This design was run with a modified .lib file in place of the original IHP SG13G2 PDK's. Gate delays, capacitances and power were changed (see the excerpt below), so these are not the results of the original IHP SG13G2. The PDK's .lef, .gds and wire RC files are unchanged.

`config.mk`:
```
export PLATFORM = ihp-sg13g2
export DESIGN_NAME = uart_tx_arbiter
export DESIGN_NICKNAME = d
export VERILOG_FILES = /design/src/rtl/uart_tx_arbiter.sv
export SDC_FILE = /design/constraint.sdc
export NUM_CORES = 1
export LEC_CHECK = 0
export ABC_AREA = 1
export BUFFER_PORTS_ARGS = -buffer_cell sg13g2_buf_4
export CAP_MARGIN = 5
export CELL_PAD_IN_SITES_DETAIL_PLACEMENT = 1
export CELL_PAD_IN_SITES_GLOBAL_PLACEMENT = 2
export CORE_AREA = 24 24 106 109
export CTS_CLUSTER_SIZE = 6
export DETAILED_ROUTE_END_ITERATION = 7
export DIE_AREA = 0 0 130 133
export GPL_TIMING_DRIVEN = 1
export LIB_FILES = /design/modified/sg13g2_stdcell_typ_1p20V_25C.lib
export PLACE_DENSITY_LB_ADDON = 0.2
export SLEW_MARGIN = 10
export SYNTH_ARGS = -nofsm -noshare
export SYNTH_HDL_FRONTEND = slang
export SYNTH_SLANG_ARGS = --single-unit
```
`constraint.sdc`:
```
create_clock -name clk_i -period 1.67 [get_ports clk_i]
set_input_delay 0.334 -clock clk_i [delete_from_list [all_inputs] [get_ports clk_i]]
set_output_delay 0.334 -clock clk_i [all_outputs]
set_load 0.1 [all_outputs]
```
`src/rtl/uart_tx_arbiter.sv`:
```
// Two-requester byte arbiter in front of a memory-mapped UART transmitter.
// Configures the UART after reset, then forwards one granted byte at a time to UDR.
module uart_tx_arbiter #(
    parameter int unsigned                  BUS_ADDR_DATA_LEN = 8,
    parameter logic [BUS_ADDR_DATA_LEN-1:0] UDR_ADDR          = 'hc1,
    parameter logic [BUS_ADDR_DATA_LEN-1:0] UCSRA_ADDR        = 'hc8,
    parameter logic [BUS_ADDR_DATA_LEN-1:0] UCSRB_ADDR        = 'hc9,
    parameter logic [BUS_ADDR_DATA_LEN-1:0] UCSRC_ADDR        = 'hca,
    parameter logic [BUS_ADDR_DATA_LEN-1:0] UBRRL_ADDR        = 'hcc,
    parameter logic [BUS_ADDR_DATA_LEN-1:0] UBRRH_ADDR        = 'hcd,
    parameter logic [11:0]                  UBRR_VALUE        = 12'd103,
    parameter logic [7:0]                   UCSRC_VALUE       = 8'h06
) (
    input  logic                         clk_i,
    input  logic                         rst_ni,
    input  logic                         req0_valid_i,
    input  logic [7:0]                   req0_data_i,
    output logic                         req0_ready_o,
    input  logic                         req1_valid_i,
    input  logic [7:0]                   req1_data_i,
    output logic                         req1_ready_o,
    output logic [BUS_ADDR_DATA_LEN-1:0] addr_o,
    output logic                         wr_o,
    output logic                         rd_o,
    output logic [7:0]                   bus_o,
    input  logic [7:0]                   bus_i,
    output logic                         init_done_o,
    output logic                         busy_o
);

    typedef enum logic [2:0] {
        INIT_H, INIT_L, INIT_C, INIT_B, IDLE, POLL, WRITE
    } state_t;

    state_t                         r_state, w_state_d;
    logic [BUS_ADDR_DATA_LEN-1:0]   r_addr, w_addr_d;
    logic                           r_wr, w_wr_d;
    logic                           r_rd, w_rd_d;
    logic [7:0]                     r_bus, w_bus_d;
    logic                           r_init_done;
    logic                           r_busy, w_busy_d;
    logic [7:0]                     r_hold, w_hold_d;
    logic                           r_last, w_last_d;
    logic                           w_gnt0, w_gnt1;

    always_comb begin
        w_state_d = r_state;
        w_hold_d  = r_hold;
        w_last_d  = r_last;
        w_gnt0    = 1'b0;
        w_gnt1    = 1'b0;
        unique case (r_state)
            // Reset clears the write strobe, so INIT_H dwells until its own write has gone out.
            INIT_H: if (r_wr) w_state_d = INIT_L;
            INIT_L: w_state_d = INIT_C;
            INIT_C: w_state_d = INIT_B;
            INIT_B: w_state_d = IDLE;
            IDLE: begin
                if (req0_valid_i && (!req1_valid_i || r_last)) begin
                    w_gnt0    = 1'b1;
                    w_hold_d  = req0_data_i;
                    w_last_d  = 1'b0;
                    w_state_d = POLL;
                end else if (req1_valid_i) begin
                    w_gnt1    = 1'b1;
                    w_hold_d  = req1_data_i;
                    w_last_d  = 1'b1;
                    w_state_d = POLL;
                end
            end
            POLL:    if (bus_i[5]) w_state_d = WRITE;
            WRITE:   w_state_d = IDLE;
            default: w_state_d = INIT_H;
        endcase
    end

    // Bus outputs are decoded from the next state so they line up with the state they belong to.
    always_comb begin
        w_wr_d   = 1'b0;
        w_rd_d   = 1'b0;
        w_addr_d = '0;
        w_bus_d  = 8'h00;
        w_busy_d = 1'b0;
        unique case (w_state_d)
            INIT_H: begin
                w_wr_d   = 1'b1;
                w_addr_d = UBRRH_ADDR;
                w_bus_d  = {4'h0, UBRR_VALUE[11:8]};
            end
            INIT_L: begin
                w_wr_d   = 1'b1;
                w_addr_d = UBRRL_ADDR;
                w_bus_d  = UBRR_VALUE[7:0];
            end
            INIT_C: begin
                w_wr_d   = 1'b1;
                w_addr_d = UCSRC_ADDR;
                w_bus_d  = UCSRC_VALUE;
            end
            INIT_B: begin
                w_wr_d   = 1'b1;
                w_addr_d = UCSRB_ADDR;
                w_bus_d  = 8'h08;
            end
            POLL: begin
                w_rd_d   = 1'b1;
                w_addr_d = UCSRA_ADDR;
                w_busy_d = 1'b1;
            end
            WRITE: begin
                w_wr_d   = 1'b1;
                w_addr_d = UDR_ADDR;
                w_bus_d  = r_hold;
                w_busy_d = 1'b1;
            end
            default: ;
        endcase
    end

    always_ff @(posedge clk_i or negedge rst_ni) begin
        if (!rst_ni) begin
            r_state     <= INIT_H;
            r_addr      <= '0;
            r_wr        <= 1'b0;
            r_rd        <= 1'b0;
            r_bus       <= 8'h00;
            r_init_done <= 1'b0;
            r_busy      <= 1'b0;
            r_hold      <= 8'h00;
            r_last      <= 1'b1;
        end else begin
            r_state     <= w_state_d;
            r_addr      <= w_addr_d;
            r_wr        <= w_wr_d;
            r_rd        <= w_rd_d;
            r_bus       <= w_bus_d;
            r_busy      <= w_busy_d;
            r_hold      <= w_hold_d;
            r_last      <= w_last_d;
            if (w_state_d == IDLE) r_init_done <= 1'b1;
        end
    end

    assign req0_ready_o = w_gnt0;
    assign req1_ready_o = w_gnt1;
    assign addr_o       = r_addr;
    assign wr_o         = r_wr;
    assign rd_o         = r_rd;
    assign bus_o        = r_bus;
    assign init_done_o  = r_init_done;
    assign busy_o       = r_busy;

endmodule

```
`ihp-sg13g2_excerpts/config.mk`:
```
# Excerpt of ihp-sg13g2/config.mk
# A value set with ?= is a default, which the design's own settings replace.
export DONT_USE_CELLS += \
sg13g2_lgcp_1 \
sg13g2_sighold \
sg13g2_slgcp_1 \
sg13g2_dfrbp_2
export MIN_ROUTING_LAYER    ?= Metal2
export MAX_ROUTING_LAYER    ?= Metal5
```
`ihp-sg13g2_excerpts/tech.lef`:
```
# Excerpt of ihp-sg13g2/lef/sg13g2_tech.lef
LAYER Metal1
  TYPE ROUTING ;
  DIRECTION HORIZONTAL ;
  PITCH 0.42 ;
  WIDTH 0.16 ;
END Metal1
LAYER Metal2
  TYPE ROUTING ;
  DIRECTION VERTICAL ;
  PITCH 0.48 ;
  WIDTH 0.20 ;
END Metal2
LAYER Metal3
  TYPE ROUTING ;
  DIRECTION HORIZONTAL ;
  PITCH 0.42 ;
  WIDTH 0.20 ;
END Metal3
LAYER Metal4
  TYPE ROUTING ;
  DIRECTION VERTICAL ;
  PITCH 0.48 ;
  WIDTH 0.20 ;
END Metal4
LAYER Metal5
  TYPE ROUTING ;
  DIRECTION HORIZONTAL ;
  PITCH 0.42 ;
  WIDTH 0.20 ;
END Metal5
# Excerpt of ihp-sg13g2/lef/sg13g2_stdcell.lef
SITE CoreSite
  CLASS CORE ;
  SIZE 0.48 BY 3.78 ;
END CoreSite
```
`ihp-sg13g2_excerpts/setRC.tcl`:
```
# Excerpt of ihp-sg13g2/setRC.tcl
# kohm/um and pF/um, for estimates until the routed wires are extracted.
set_layer_rc -layer Metal2 -resistance 2.53519E-03 -capacitance 1.69121E-04
set_layer_rc -layer Metal3 -resistance 1.54329E-03 -capacitance 1.82832E-04
set_layer_rc -layer Metal4 -resistance 6.31424E-04 -capacitance 1.66454E-04
set_layer_rc -layer Metal5 -resistance 6.84051E-04 -capacitance 8.57431E-05
set_wire_rc -signal -resistance 2.07259E-03 -capacitance 1.73072E-04
set_wire_rc -clock -resistance 2.48603E-03 -capacitance 1.44812E-04
```
`ihp-sg13g2_excerpts/modified/cells.lib`:
```
/* modified .lib: these are not the original PDK's values */
/* An excerpt, not the whole library; the values are the modified ones that the flow read. It holds,
   for a selection of cell families, the type with the most total area after synthesis of run 1.
   Some cells of the worst setup path after layout of run 1 are included. Some of that path's arcs
   have their delay table, with only the index points near the path's slews and loads. The other
   tables are samples, cut to their first index points. Everything else is left out. */
/* /design/modified/sg13g2_stdcell_typ_1p20V_25C.lib (modified) */
library (sg13g2_stdcell_typ_1p20V_25C) {
  delay_model : table_lookup;
  capacitive_load_unit (1,pf);
  leakage_power_unit : "1pW";
  time_unit : "1ns";
  voltage_unit : "1V";
  nom_voltage : 1.2;
  power_lut_template (POWER_7x7ds1) {
    variable_1 : input_transition_time;
    variable_2 : total_output_net_capacitance;
  }
  lu_table_template (TIMING_DELAY_7x7ds1) {
    variable_1 : input_net_transition;
    variable_2 : total_output_net_capacitance;
  }
  power_lut_template (passive_POWER_7x1ds1) {
    variable_1 : input_transition_time;
  }
  cell (sg13g2_a21oi_1) {
    area : 9.072;
    cell_leakage_power : 251.849;
    pin (Y) {
      direction : "output";
      function : "!((A1*A2)+B1)";
      timing () {
        related_pin : "A1";
        timing_sense : negative_unate;
        timing_type : combinational;
        cell_rise (TIMING_DELAY_7x7ds1) {
          index_1 ("0.0186, 0.0966");
          index_2 ("0.001, 0.0234");
          values ( \
            "0.0422192, 0.160833", \
            "0.065383, 0.190046" \
          );
        }
      }
      internal_power () {
        related_pin : "B1";
        rise_power (POWER_7x7ds1) {
          index_1 ("0.0186, 0.0966, 0.174");
          index_2 ("0.001, 0.0234");
          values ( \
            "0.00365993, 0.00439017", \
            "0.00356292, 0.00398402", \
            "0.00381425, 0.00385908" \
          );
        }
      }
    }
    pin (A1) {
      direction : "input";
      capacitance : 0.00201933;
    }
    pin (A2) {
      direction : "input";
      capacitance : 0.00204316;
    }
    pin (B1) {
      direction : "input";
      capacitance : 0.00192845;
    }
  }
  cell (sg13g2_and2_1) {
    area : 9.072;
    pin (X) {
      direction : "output";
      function : "(A*B)";
      timing () {
        related_pin : "A";
        timing_sense : positive_unate;
        timing_type : combinational;
        cell_rise (TIMING_DELAY_7x7ds1) {
          index_1 ("0.0186, 0.0966");
          index_2 ("0.001, 0.0234");
          values ( \
            "0.0397785, 0.0810492", \
            "0.0590923, 0.100947" \
          );
        }
      }
    }
    pin (A) {
      direction : "input";
      capacitance : 0.00223745;
    }
    pin (B) {
      direction : "input";
      capacitance : 0.00223179;
    }
  }
  cell (sg13g2_and3_1) {
    area : 12.7008;
    cell_leakage_power : 227.326;
    pin (X) {
      direction : "output";
      function : "(A*B*C)";
    }
    pin (A) {
      direction : "input";
      capacitance : 0.00223143;
    }
    pin (B) {
      direction : "input";
      capacitance : 0.00221268;
    }
    pin (C) {
      direction : "input";
      capacitance : 0.00221978;
    }
  }
  cell (sg13g2_buf_4) {
    area : 14.5152;
    cell_leakage_power : 357.595;
    pin (X) {
      direction : "output";
      function : "A";
      timing () {
        related_pin : "A";
        timing_sense : positive_unate;
        timing_type : combinational;
        cell_rise (TIMING_DELAY_7x7ds1) {
          index_1 ("0.0186, 0.0966, 0.174");
          index_2 ("0.0936, 0.156, 0.2592");
          values ( \
            "0.164049, 0.213353, 0.293796", \
            "0.212076, 0.261125, 0.341739", \
            "0.247894, 0.296753, 0.377068" \
          );
        }
      }
    }
    pin (A) {
      direction : "input";
      capacitance : 0.00259151;
    }
  }
  cell (sg13g2_dfrbpq_1) {
    area : 48.9888;
    cell_leakage_power : 837.246;
    pin (Q) {
      direction : "output";
      function : "IQ";
      timing () {
        related_pin : "CLK";
        timing_sense : non_unate;
        timing_type : rising_edge;
        cell_fall (TIMING_DELAY_7x7ds1) {
          index_1 ("0.0186, 0.0966");
          index_2 ("0.0234, 0.039, 0.0648");
          values ( \
            "0.152656, 0.177924, 0.219627", \
            "0.180203, 0.20557, 0.247252" \
          );
        }
      }
    }
    pin (CLK) {
      direction : "input";
      capacitance : 0.00235423;
      internal_power () {
        rise_power (passive_POWER_7x1ds1) {
          index_1 ("0.0186, 0.0966, 0.174");
          values ( \
            "0.0181168, 0.0174832, 0.0175265" \
          );
        }
      }
    }
    pin (D) {
      direction : "input";
      capacitance : 0.00120668;
    }
    pin (RESET_B) {
      direction : "input";
      capacitance : 0.00432366;
    }
    ff (IQ,IQN) {
      clear : "RESET_B'";
      clocked_on : "CLK";
      next_state : "D";
    }
  }
  cell (sg13g2_inv_1) {
    area : 5.4432;
    cell_leakage_power : 67.4134;
    pin (Y) {
      direction : "output";
      function : "!(A)";
      timing () {
        related_pin : "A";
        timing_sense : negative_unate;
        timing_type : combinational;
        cell_rise (TIMING_DELAY_7x7ds1) {
          index_1 ("0.0186, 0.0966, 0.174");
          index_2 ("0.001, 0.0234");
          values ( \
            "0.020976, 0.0865948", \
            "0.0406301, 0.129927", \
            "0.0504485, 0.164251" \
          );
        }
      }
    }
    pin (A) {
      direction : "input";
      capacitance : 0.00189252;
    }
  }
  cell (sg13g2_nand2_1) {
    area : 7.2576;
    cell_leakage_power : 100.745;
    pin (Y) {
      direction : "output";
      function : "!(A*B)";
      internal_power () {
        related_pin : "B";
        rise_power (POWER_7x7ds1) {
          index_1 ("0.0186, 0.0966");
          index_2 ("0.001, 0.0234");
          values ( \
            "0.00270459, 0.00290915", \
            "0.00249308, 0.00272041" \
          );
        }
      }
    }
    pin (A) {
      direction : "input";
      capacitance : 0.00245304;
    }
    pin (B) {
      direction : "input";
      capacitance : 0.0025314;
    }
  }
  cell (sg13g2_nand2_2) {
    area : 10.8864;
    pin (Y) {
      direction : "output";
      function : "!(A*B)";
      timing () {
        related_pin : "A";
        timing_sense : negative_unate;
        timing_type : combinational;
        cell_fall (TIMING_DELAY_7x7ds1) {
          index_1 ("0.0186, 0.0966");
          index_2 ("0.001, 0.0468");
          values ( \
            "0.0283142, 0.131057", \
            "0.0496375, 0.173283" \
          );
        }
      }
    }
    pin (A) {
      direction : "input";
      capacitance : 0.00475288;
    }
    pin (B) {
      direction : "input";
      capacitance : 0.00485616;
    }
  }
  cell (sg13g2_nor2_1) {
    area : 7.2576;
    cell_leakage_power : 101.167;
    pin (Y) {
      direction : "output";
      function : "!(A+B)";
    }
    pin (A) {
      direction : "input";
      capacitance : 0.00288865;
    }
    pin (B) {
      direction : "input";
      capacitance : 0.00277311;
    }
  }
  cell (sg13g2_nor2_2) {
    area : 10.8864;
    pin (Y) {
      direction : "output";
      function : "!(A+B)";
      timing () {
        related_pin : "A";
        timing_sense : negative_unate;
        timing_type : combinational;
        cell_rise (TIMING_DELAY_7x7ds1) {
          index_1 ("0.0186, 0.0966");
          index_2 ("0.001, 0.0234, 0.039");
          values ( \
            "0.0393946, 0.106203, 0.15156", \
            "0.0627281, 0.136898, 0.183051" \
          );
        }
      }
    }
    pin (A) {
      direction : "input";
      capacitance : 0.00551315;
    }
    pin (B) {
      direction : "input";
      capacitance : 0.0053241;
    }
  }
  cell (sg13g2_o21ai_1) {
    area : 9.072;
    cell_leakage_power : 202.624;
    pin (Y) {
      direction : "output";
      function : "!((A1+A2)*B1)";
      timing () {
        related_pin : "A1";
        timing_sense : negative_unate;
        timing_type : combinational;
        cell_rise (TIMING_DELAY_7x7ds1) {
          index_1 ("0.0186, 0.0966, 0.174");
          index_2 ("0.001, 0.0234");
          values ( \
            "0.0661731, 0.221391", \
            "0.0943948, 0.253472", \
            "0.112745, 0.280927" \
          );
        }
      }
    }
    pin (A1) {
      direction : "input";
      capacitance : 0.00252866;
    }
    pin (A2) {
      direction : "input";
      capacitance : 0.00250545;
    }
    pin (B1) {
      direction : "input";
      capacitance : 0.00240722;
    }
  }
  cell (sg13g2_tielo) {
    area : 7.2576;
    cell_leakage_power : 85.615;
    pin (L_LO) {
      direction : "output";
      function : "0";
    }
  }
}
```
The following results are with the modified .lib, not the original.
Use of the excerpt's cells after synthesis of run 1
- cells by type (cell ; count ; total area (µm²)):
    dfrbpq_1 ; 29 ; 1420.7
    nand2_1 ; 19 ; 137.9
    a21oi_1 ; 10 ; 90.7
    inv_1 ; 14 ; 76.2
    and3_1 ; 5 ; 63.5
    and2_1 ; 6 ; 54.4
    o21ai_1 ; 6 ; 54.4
    buf_4 ; 2 ; 29.0
    nor2_1 ; 3 ; 21.8
    nor2_2 ; 2 ; 21.8
    nand2_2 ; 1 ; 10.9
    tielo ; 1 ; 7.3
    other types (8) ; 22 ; 231.9
    all cells ; 120 ; 2220.5

Worst setup path after layout of run 1, arc by arc
Extracted parasitics: loads include the wires, and delays are computed at the effective capacitance, not at the whole load.
- kind: register to output
- clock arrival at the launching flip-flop: 0.2326 ns
- arc by arc (cell ; timing arc ; edges ; wire delay to the input (ns) ; input transition (ns) ; fanout ; load capacitance (pF) ; cell delay (ns)):
    dfrbpq_1 ; CLK -> Q ; rise -> fall ; 0.0000 ; 0.0382 ; 7 ; 0.0276 ; 0.1661
    nor2_2 ; A -> Y ; fall -> rise ; 0.0005 ; 0.0659 ; 4 ; 0.0154 ; 0.0993
    and2_1 ; A -> X ; rise -> rise ; 0.0001 ; 0.0831 ; 2 ; 0.0120 ; 0.0762
    nand2_2 ; A -> Y ; rise -> fall ; 0.0002 ; 0.0366 ; 5 ; 0.0252 ; 0.0899
    nor2_2 ; B -> Y ; fall -> rise ; 0.0002 ; 0.0877 ; 2 ; 0.0081 ; 0.0745
    buf_4 ; A -> X ; rise -> rise ; 0.0001 ; 0.0606 ; 1 ; 0.1031 ; 0.1964
- data arrival time: 0.9376 ns
- data required time: 1.3360 ns
- path slack: 0.3984 ns

The following results are with the modified .lib, not the original.
==> flow_summary.yaml, run 1 <==
floorplanning:
  rows: 21
  initial_core_util: 0.3429
  die_area_sq_um: 17290
  tap_cells: 0
  die_h_um: 133
  pin_count: 50
  core_sq_um: 6477
  die_x_um: 130
timing:
  rsz0062_at_grt: "false"
  finClkSkew_ns: 0.002023
  tightest_slew_ns: 0.2376
  slew_viol_final: 0
  max_freq_mhz: 786.4
  setup_viol: 0
  fin_tns_setup_ns: 0
  slew_headroom: 0.9052
  holdWs_ns: 0.2187
  hold_viol_final: 0
  fin_crit_ns: 1.272
  drv_fanout: 0
  min_period_over_period: 0.7614
setup_path:
  cp_common_cell: "nor2_2"
  crit_arrival_ns: 0.94
  cp_slowest_stage_delay_ns: 0.20
  crit_required_ns: 1.34
  slowest_stage: "buf_4"
  critPathMaxFanout: 7
  cp_cell_sequence: "nor2_2, and2_1, nand2_2, nor2_2, buf_4"
  crit_path_end_kind: "output port"
  worstSetupPathType: "flop to output port"
  worst_setup_path_start_kind: "flop"
pwr:
  combPwrFrac: 0.328
  pwr-share-seq: 0.569
  ir_drop_mv: 9.728
  switchingPower_w: 0.001081
  clock_power_share: 0.104
  p_int_w: 0.002913
  swShare: 0.2707
  p_per_area_nw_per_um2: 1344
  p_leak_nw: 327.3
flow_run:
  maxCapViolCount: 0
synth:
  synth.distinct_cells: 20
  synth_area_per_cell_sq_um: 18.51
  synth_area_sq_um: 2221
  yosysWarningCount: 1
  syn-instance-count: 120
  synth-seq-cells: 29
  synth_seq_area_share: 0.6398
route:
  via_per_inst: 5.545
  drcViolationCount: 0
  wl_per_cell_um: 27.76
  drt-initial-drc-count: 57
  dr.pass1.iters: 4
  wirelength_um: 4886
  ant_nets: 0
  vias: 976
placement:
  io_buffers: 40
  place_congestion: 0.5147
  dp_hpwl_um: 3848
cts:
  cts_tree: "done"
  cts_buffer_depth: 2
  h-tree-depth: 3
  path_clk_slew_ns: 0.04
  holdBufCountCts: 0
  insertion_delay_ns: 0.23
  cts_made_buffers: 9
  cts_resized: 0
  ctsRootBufferMaster: "buf_4"
  clkSinkCount: 29
  cts_setup_buffers: 0
cells_and_area:
  nFillCells: 443
  nNetsFinal: 203
  area_growth_pct: 33.82
  final_layout_size_suffix_gt1_frac: 0.3182
  fin_util: 0.4588
  num_antenna_cells: 0
  layout.area.seq_sq_um: 1421
  multiInputGateArea_sq_um: 633.2
global_routing:
  grt_pass1_wl_um: 7380
  grt_overflow_total: 0
  grt_max_degree: 9
  grt_pass1_vias: 1078
  grt_antenna_before_repair: 0
  grt_use_total: 0.04101
status:
  status: "finished clean"
worst_hold_path:
  hold_class: "flop to flop"
-- cell type report --
class,count,area share
multi-input combinational,69,0.2131
timing repair buffer,50,0.2198
inverter,14,0.02564
sequential,29,0.4780
clock buffer,12,0.05861
tie,2,0.004884
-- cells in the mapped netlist, drive strengths merged --
library cell | n | area (sq um)
a21o | 1 | 12.70
a21oi | 11 | 105.2
a22oi | 8 | 86.79
and2 | 6 | 54.43
and3 | 5 | 63.50
buf | 7 | 83.46
dfrbpq | 29 | 1421
inv | 14 | 76.20
nand2 | 20 | 148.8
nand2b | 6 | 54.43
nand3 | 1 | 9.072
nor2 | 5 | 43.55
o21ai | 6 | 54.43
tielo | 1 | 7.258
-- cell usage in the layout, fill, tap and decap left out, types with 3 or more instances in the layout --
cell and n:
and2_1 6, nand2b_1 6, nor2_1 3, o21ai_1 6
and3_1 5, buf_1 10, inv_1 14, a22oi_1 8
a21oi_1 10, dfrbpq_1 29, buf_4 52, nand2_1 19
-- metrics by stage --
step / std cells / cell area [sq um] / setup WS, ns / total power (W)
finish: 176 / 2972 / 0.3984 / 0.003994
CTS: 176 / 2972 / 0.3817 / 0.004030
detailed placement: 164 / 2798 / 0.4099 / 0.003613
global placement: 164 / 2798 / 0.4470 / 0.003593
floorplan: 121 / 2228 / 0.3934 / 0.003281
global route: 176 / 2972 / 0.2786 / 0.004152
-- logic make-up after synthesis --
group / after synthesis / share of synthesized area
DFF: 29 / 0.6398
AOI/OAI and AO/OA: 26 / 0.1167
other: 1 / 0.003268
buffers and inverters: 21 / 0.07191
and+or+nand+nor: 43 / 0.1683
-- power groups by stage --
stage,registers (W),clock network (W),logic (W)
final,0.00227,0.000414,0.00131
after global routing,0.00229,0.000460,0.00140
after CTS,0.00227,0.000427,0.00133
after detailed placement,0.00229,0,0.00132
after global placement,0.00229,0,0.00130
after floorplan,0.00278,0,0.000499
-- flip-flops by register name (all words and copies together), names as in the netlist --
signal / count
bus_o: 8
r_hold: 8
addr_o: 5
r_state: 3
busy_o: 1
init_done_o: 1
r_last: 1
rd_o: 1
wr_o: 1
-- path summary, 6_finish.rpt --
check | cells after the start | endpoint | slack [ns] | startpoint
max in group asynchronous | 3 | addr_o[3] | 0.99 | rst_ni
max | 5 | req0_ready_o | 0.40 | r_state[0]
min | 2 | bus_o[7] | 0.22 | r_hold[7]
min in group asynchronous | 1 | r_hold[6] | 0.28 | rst_ni
max reg2reg | 8 | r_hold[4] | 0.60 | r_state[0]
min reg2reg | 2 | bus_o[7] | 0.22 | r_hold[7]
-- routing by layer --
layer	wire length (um)	vias to the layer above	global-route usage
Metal1	-	522	-
Metal4	15	0	0
Metal3	2262	6	0.06703
Metal2	2608	448	0.1012
Metal5	0	-	0
-- critical path, delay by kind of cell, from the launching register on --
family	cells	cell delay [ns]
DFF	1	0.17
and+or+nand+nor	4	0.34
buffers and inverters	1	0.20
Power figures use the tool's default switching activity.
==> inputs of run 2 (changes only) <==
- CORE_AREA: 24 24 106 109 -> 24 24 115 118
- DIE_AREA: 0 0 130 133 -> 0 0 139 142
- clock period: 1.67 -> 1.15 ns (I/O delays scaled with it)
The following results are with the modified .lib, not the original.
==> run 2 against run 1 <==
Sequential cell count unchanged. Die area rose by 14%. Final cell count is 1.1% higher. Clock power grew 47%. Via count shrank 2.6%. Register-to-register slack got worse by 0.42 ns. Combinational power grew 47%. Design area rose by 0.79%. Clock skew rose by 0.0033 ns. Critical endpoint unchanged.
==> flow_summary.yaml, run 2 (synthesized netlist as in run 1, its figures left out) <==
global_routing:
  grt_pass1_wl_um: 7624
  grt_overflow_total: 0
  grt_max_degree: 9
  grt_use_total: 0.03839
  grt_pass1_vias: 1090
  grt_antenna_before_repair: 0
flow_run:
  maxCapViolCount: 0
cells_and_area:
  layout.area.seq_sq_um: 1421
  multiInputGateArea_sq_um: 633.2
  layout_commonest_cell: "buf_4"
  final_layout_size_suffix_gt1_frac: 0.3146
  final_cell_mix: "51 x buf_4, 29 x dfrbpq_1, 19 x nand2_1"
  nFillCells: 589
  area_growth_pct: 34.89
  num_antenna_cells: 0
  nNetsFinal: 205
pwr:
  p_per_area_nw_per_um2: 1945
  swShare: 0.2710
  combPwrFrac: 0.329
  clock_power_share: 0.105
  pwr-share-seq: 0.567
  p_leak_nw: 483.7
  switchingPower_w: 0.001579
  p_int_w: 0.004247
  ir_drop_mv: 8.863
  total_power_w: 0.005826
floorplanning:
  pin_count: 50
  die_h_um: 142
  die_x_um: 139
  die_area_sq_um: 19740
  initial_core_util: 0.2698
  core_sq_um: 8230
  rows: 24
  tap_cells: 0
setup_path:
  timing.rr.start: "r_state[1]"
  cp_cell_sequence: "nor2_2, and2_1, nand2_2, nor2_2, buf_8"
  crit_arrival_ns: 0.81
  cp_common_cell: "nor2_2"
  crit_path_end_kind: "output port"
  cp_slowest_stage_delay_ns: 0.16
  critPathMaxFanout: 6
  crit_required_ns: 0.92
  worstSetupPathType: "flop to output port"
  worst_setup_path_start_kind: "flop"
  r2r_cells: 8
  slowest_stage: "dfrbpq_1"
  crit_path_start: "r_state[1]"
placement:
  dp_hpwl_um: 4017
  place_congestion: 0.5260
  io_buffers: 40
worst_hold_path:
  whs_path_depth: 3
  hold_class: "input pin to flop"
  hold_path_startpoint: "req0_data_i[1]"
cts:
  path_clk_slew_ns: 0.04
  h-tree-depth: 3
  ctsRootBufferMaster: "buf_4"
  cts_buffer_depth: 2
  clkSinkCount: 29
  cts_tree: "done"
  cts_made_buffers: 9
  insertion_delay_ns: 0.24
route:
  wirelength_um: 5031
  wl_per_cell_um: 28.26
  dr.pass1.iters: 4
  drcViolationCount: 0
  via_per_inst: 5.343
  ant_nets: 0
  drt-initial-drc-count: 63
  vias: 951
timing:
  rsz0062_at_grt: "false"
  drv_fanout: 0
  fin_tns_setup_ns: 0
  setup_viol: 0
  slew_headroom: 0.8952
  min_period_over_period: 0.9027
  fin_crit_ns: 1.038
  hold_viol_final: 0
  tightest_slew_ns: 0.2627
  max_freq_mhz: 963.3
  finClkSkew_ns: 0.005284
  slew_viol_final: 0
status:
  status: "finished clean"
## run 2: changes by cell type in the layout (fill, tap and decap cells not counted), sizes merged
cell / before / now
buf: 62 / 64
## run 2: worst max-delay path: cells and delay by family (launching register included)
| family | cells | cell delay [ns] |
|---|---|---|
| DFF | 1 | 0.16 |
| buffers and inverters | 1 | 0.13 |
| and+or+nand+nor | 4 | 0.27 |
## run 2: layout make-up
class                           count  share of cell area
Clock buffer                       12             0.05815
Timing Repair Buffer               52              0.2259
Inverter                           14             0.02544
Sequential cell                    29              0.4743
Multi-Input combinational cell     69              0.2114
Tie cell                            2            0.004846
## run 2: worst paths after layout
| kind | end | slack (ns) |
|---|---|---|
| worst max-delay path | req0_ready_o | 0.11 |
| worst min-delay path | r_hold[1] | 0.15 |
| worst max register to register | r_hold[2] | 0.18 |
| worst min register to register | bus_o[7] | 0.21 |
| max in group asynchronous | wr_o | 0.65 |
| min in group asynchronous | r_hold[7] | 0.18 |
## run 2: what timing repair did
item | in CTS | in global routing
gates resized for setup | 1 | 0
pin swaps | 0 | 1
endpoints found under the setup margin | 1 | 1
hold buffers | 0 | 0
setup buffers | 0 | 2
## run 2: per-layer routing
layer,vias to the layer above,global-route usage,routed length (um)
Metal1,526,-,-
Metal2,420,0.09276,2734
Metal3,5,0.06426,2284
Metal4,0,0,13
Metal5,-,0,0
## run 2: stage by stage
stage	util	instances	hold slack, ns	worst slack [ns]	cell area, sq um
floorplan	-	121	0.1943	0.08142	2228
global placement	0.3399	164	0.2043	0.1508	2798
detailed placement	0.3399	164	0.2058	0.1424	2798
CTS	0.3622	176	0.1419	0.02589	2981
global route	0.3640	178	0.1251	0.02317	2996
finish	0.3640	178	0.1514	0.1119	2996
## run 2: power groups by stage
| stage | Clock [W] | Combinational (W) | Sequential (W) |
|---|---|---|---|
| global placement | 0 | 0.00191 | 0.00332 |
| floorplan | 0 | 0.000725 | 0.00404 |
| global route | 0.000680 | 0.00206 | 0.00333 |
| finish | 0.000610 | 0.00192 | 0.00330 |
| detailed placement | 0 | 0.00192 | 0.00333 |
| CTS | 0.000627 | 0.00193 | 0.00330 |
==> inputs of run 3 (changes only) <==
- PLACE_DENSITY: default -> 0.77
- PLACE_DENSITY_LB_ADDON: 0.2 -> default
- SLEW_MARGIN: 10 -> 20
- clock period: 1.15 -> 0.9 ns (I/O delays scaled with it)
The following results are with the modified .lib, not the original.
==> run 3 against run 2 <==
The flow now finishes with violations (setup timing). Clock power is 27% higher. Critical path depth unchanged. Non-clock buffer count increased by 6. Largest cell class unchanged.
==> flow_summary.yaml, run 3 (synthesized netlist as in run 1, its figures left out) <==
cts:
  h-tree-depth: 3
  cts_tree: "done"
  path_clk_slew_ns: 0.04
  holdBufCountCts: 0
  cts_made_buffers: 9
  cts_buffer_depth: 2
  clkSinkCount: 29
  ctsRootBufferMaster: "buf_4"
  insertion_delay_ns: 0.23
floorplanning:
  tap_cells: 0
  core_sq_um: 8230
  pin_count: 50
  rows: 24
  die_x_um: 139
  initial_core_util: 0.2698
  die_area_sq_um: 19740
  die_h_um: 142
cells_and_area:
  nFillCells: 575
  final_layout_size_suffix_gt1_frac: 0.3478
  layout_commonest_cell: "buf_4"
  final_cell_mix: "50 x buf_4, 27 x dfrbpq_1, 18 x nand2_1"
  area_growth_pct: 39.62
  fin_util: 0.3768
  nNetsFinal: 211
  layout.area.seq_sq_um: 1424
  num_antenna_cells: 0
  multiInputGateArea_sq_um: 638.7
  fin_cells: 184
timing:
  setup_viol: 2
  setup_slack_ns: -0.05094
  slew_viol_final: 0
  min_period_over_period: 1.057
  max_freq_mhz: 1052
  finClkSkew_ns: 0.004048
  tightest_slew_ns: 0.2193
  hold_viol_final: 0
  slew_headroom: 0.9125
  fin_crit_ns: 0.9509
  drv_fanout: 0
  fin_tns_setup_ns: -0.07894
  rsz0062_at_grt: "true"
global_routing:
  grt_antenna_before_repair: 0
  grt_pass1_vias: 1118
  grt_max_degree: 9
  grt_use_total: 0.03747
  grt_overflow_total: 0
  grt_pass1_wl_um: 7682
  use_metal4: 0
  use_metal3: 0.05874
  grt.busiest_layer: "Metal2"
  use_metal2: 0.09586
setup_path:
  slowest_stage: "dfrbpq_2"
  crit_path_end_kind: "output port"
  cp_cell_sequence: "nor2_2, and2_2, nand2_2, nor2_2, buf_8"
  crit_arrival_ns: 0.77
  worst_setup_path_start_kind: "flop"
  crit_required_ns: 0.72
  cp_common_cell: "nor2_2"
  cp_slowest_stage_delay_ns: 0.15
  critical-path-top-delay-family: "simple AND/OR/NAND/NOR gates"
  worstSetupPathType: "flop to output port"
  critPathMaxFanout: 4
  worst-path-buf-inv: 1
route:
  via_per_inst: 5.402
  drt-initial-drc-count: 71
  vias: 994
  wirelength_um: 5049
  dr.pass1.iters: 4
  ant_nets: 0
  drcViolationCount: 0
  wl_per_cell_um: 27.44
pwr:
  p_leak_nw: 477.5
  p_per_area_nw_per_um2: 2451
  ir_drop_mv: 22.52
  total_power_w: 0.007601
flow_run:
  maxCapViolCount: 0
status:
  status: "finished, violations left"
  violations: "setup timing"
worst_hold_path:
  hold_class: "input pin to flop"
placement:
  io_buffers: 40
  place_congestion: 0.5174
  dp_hpwl_um: 3962
  placed_cells: 164
[run 3: worst register-to-register path, stage by stage, from the launching register on]
cell and delay [ns]:
dfrbpq_2 0.15, nor2_2 0.06, and2_2 0.07, nand2_2 0.05, buf_1 0.11, buf_1 0.15, a21oi_1 0.09, a22oi_1 0.05
[run 3: cell type report]
class | instances | area share
flip-flops and latches | 29 | 0.4593
repair buffers | 58 | 0.2493
multi-input cells | 69 | 0.2060
clock buffers | 12 | 0.05617
inverters | 14 | 0.02458
tie cells | 2 | 0.004681
[run 3: repair_timing]
| action | CTS | global route |
|---|---|---|
| pin swaps | 2 | 2 |
| endpoints found under the setup margin | 2 | 6 |
| setup buffers | 6 | 3 |
| resized for setup | 5 | 6 |
[run 3: path summary, 6_finish.rpt]
path,slack (ns),from,to,cells past startpoint
max,-0.05,r_state[1],req0_ready_o,5
min,0.11,req0_data_i[4],r_hold[4],3
max reg2reg,0.09,r_state[1],r_hold[0],7
min reg2reg,0.21,r_hold[7],bus_o[7],2
max in group asynchronous,0.48,rst_ni,bus_o[2],2
min in group asynchronous,0.14,rst_ni,r_last,1
[run 3: per-layer routing]
metal | up-vias | wire (um)
Metal3 | 14 | 2209
Metal2 | 445 | 2775
Metal5 | - | 0
Metal4 | 0 | 64
Metal1 | 535 | -
[run 3: report_power, final]
group          switching [W]  total (W)  internal, W
sequential          0.000109    0.00421      0.00410
clock               0.000276   0.000774     0.000497
combinational        0.00167    0.00261     0.000944
[run 3: per-stage QoR]
step,hold slack [ns],setup slack [ns],instance area [sq um]
after floorplan,0.1943,-0.1184,2239
after global placement,0.2059,0.05000,2800
after detailed placement,0.2123,0.01890,2800
after CTS,0.1003,-0.04664,3045
after global routing,0.08983,-0.1298,3101
final,0.1125,-0.05094,3101
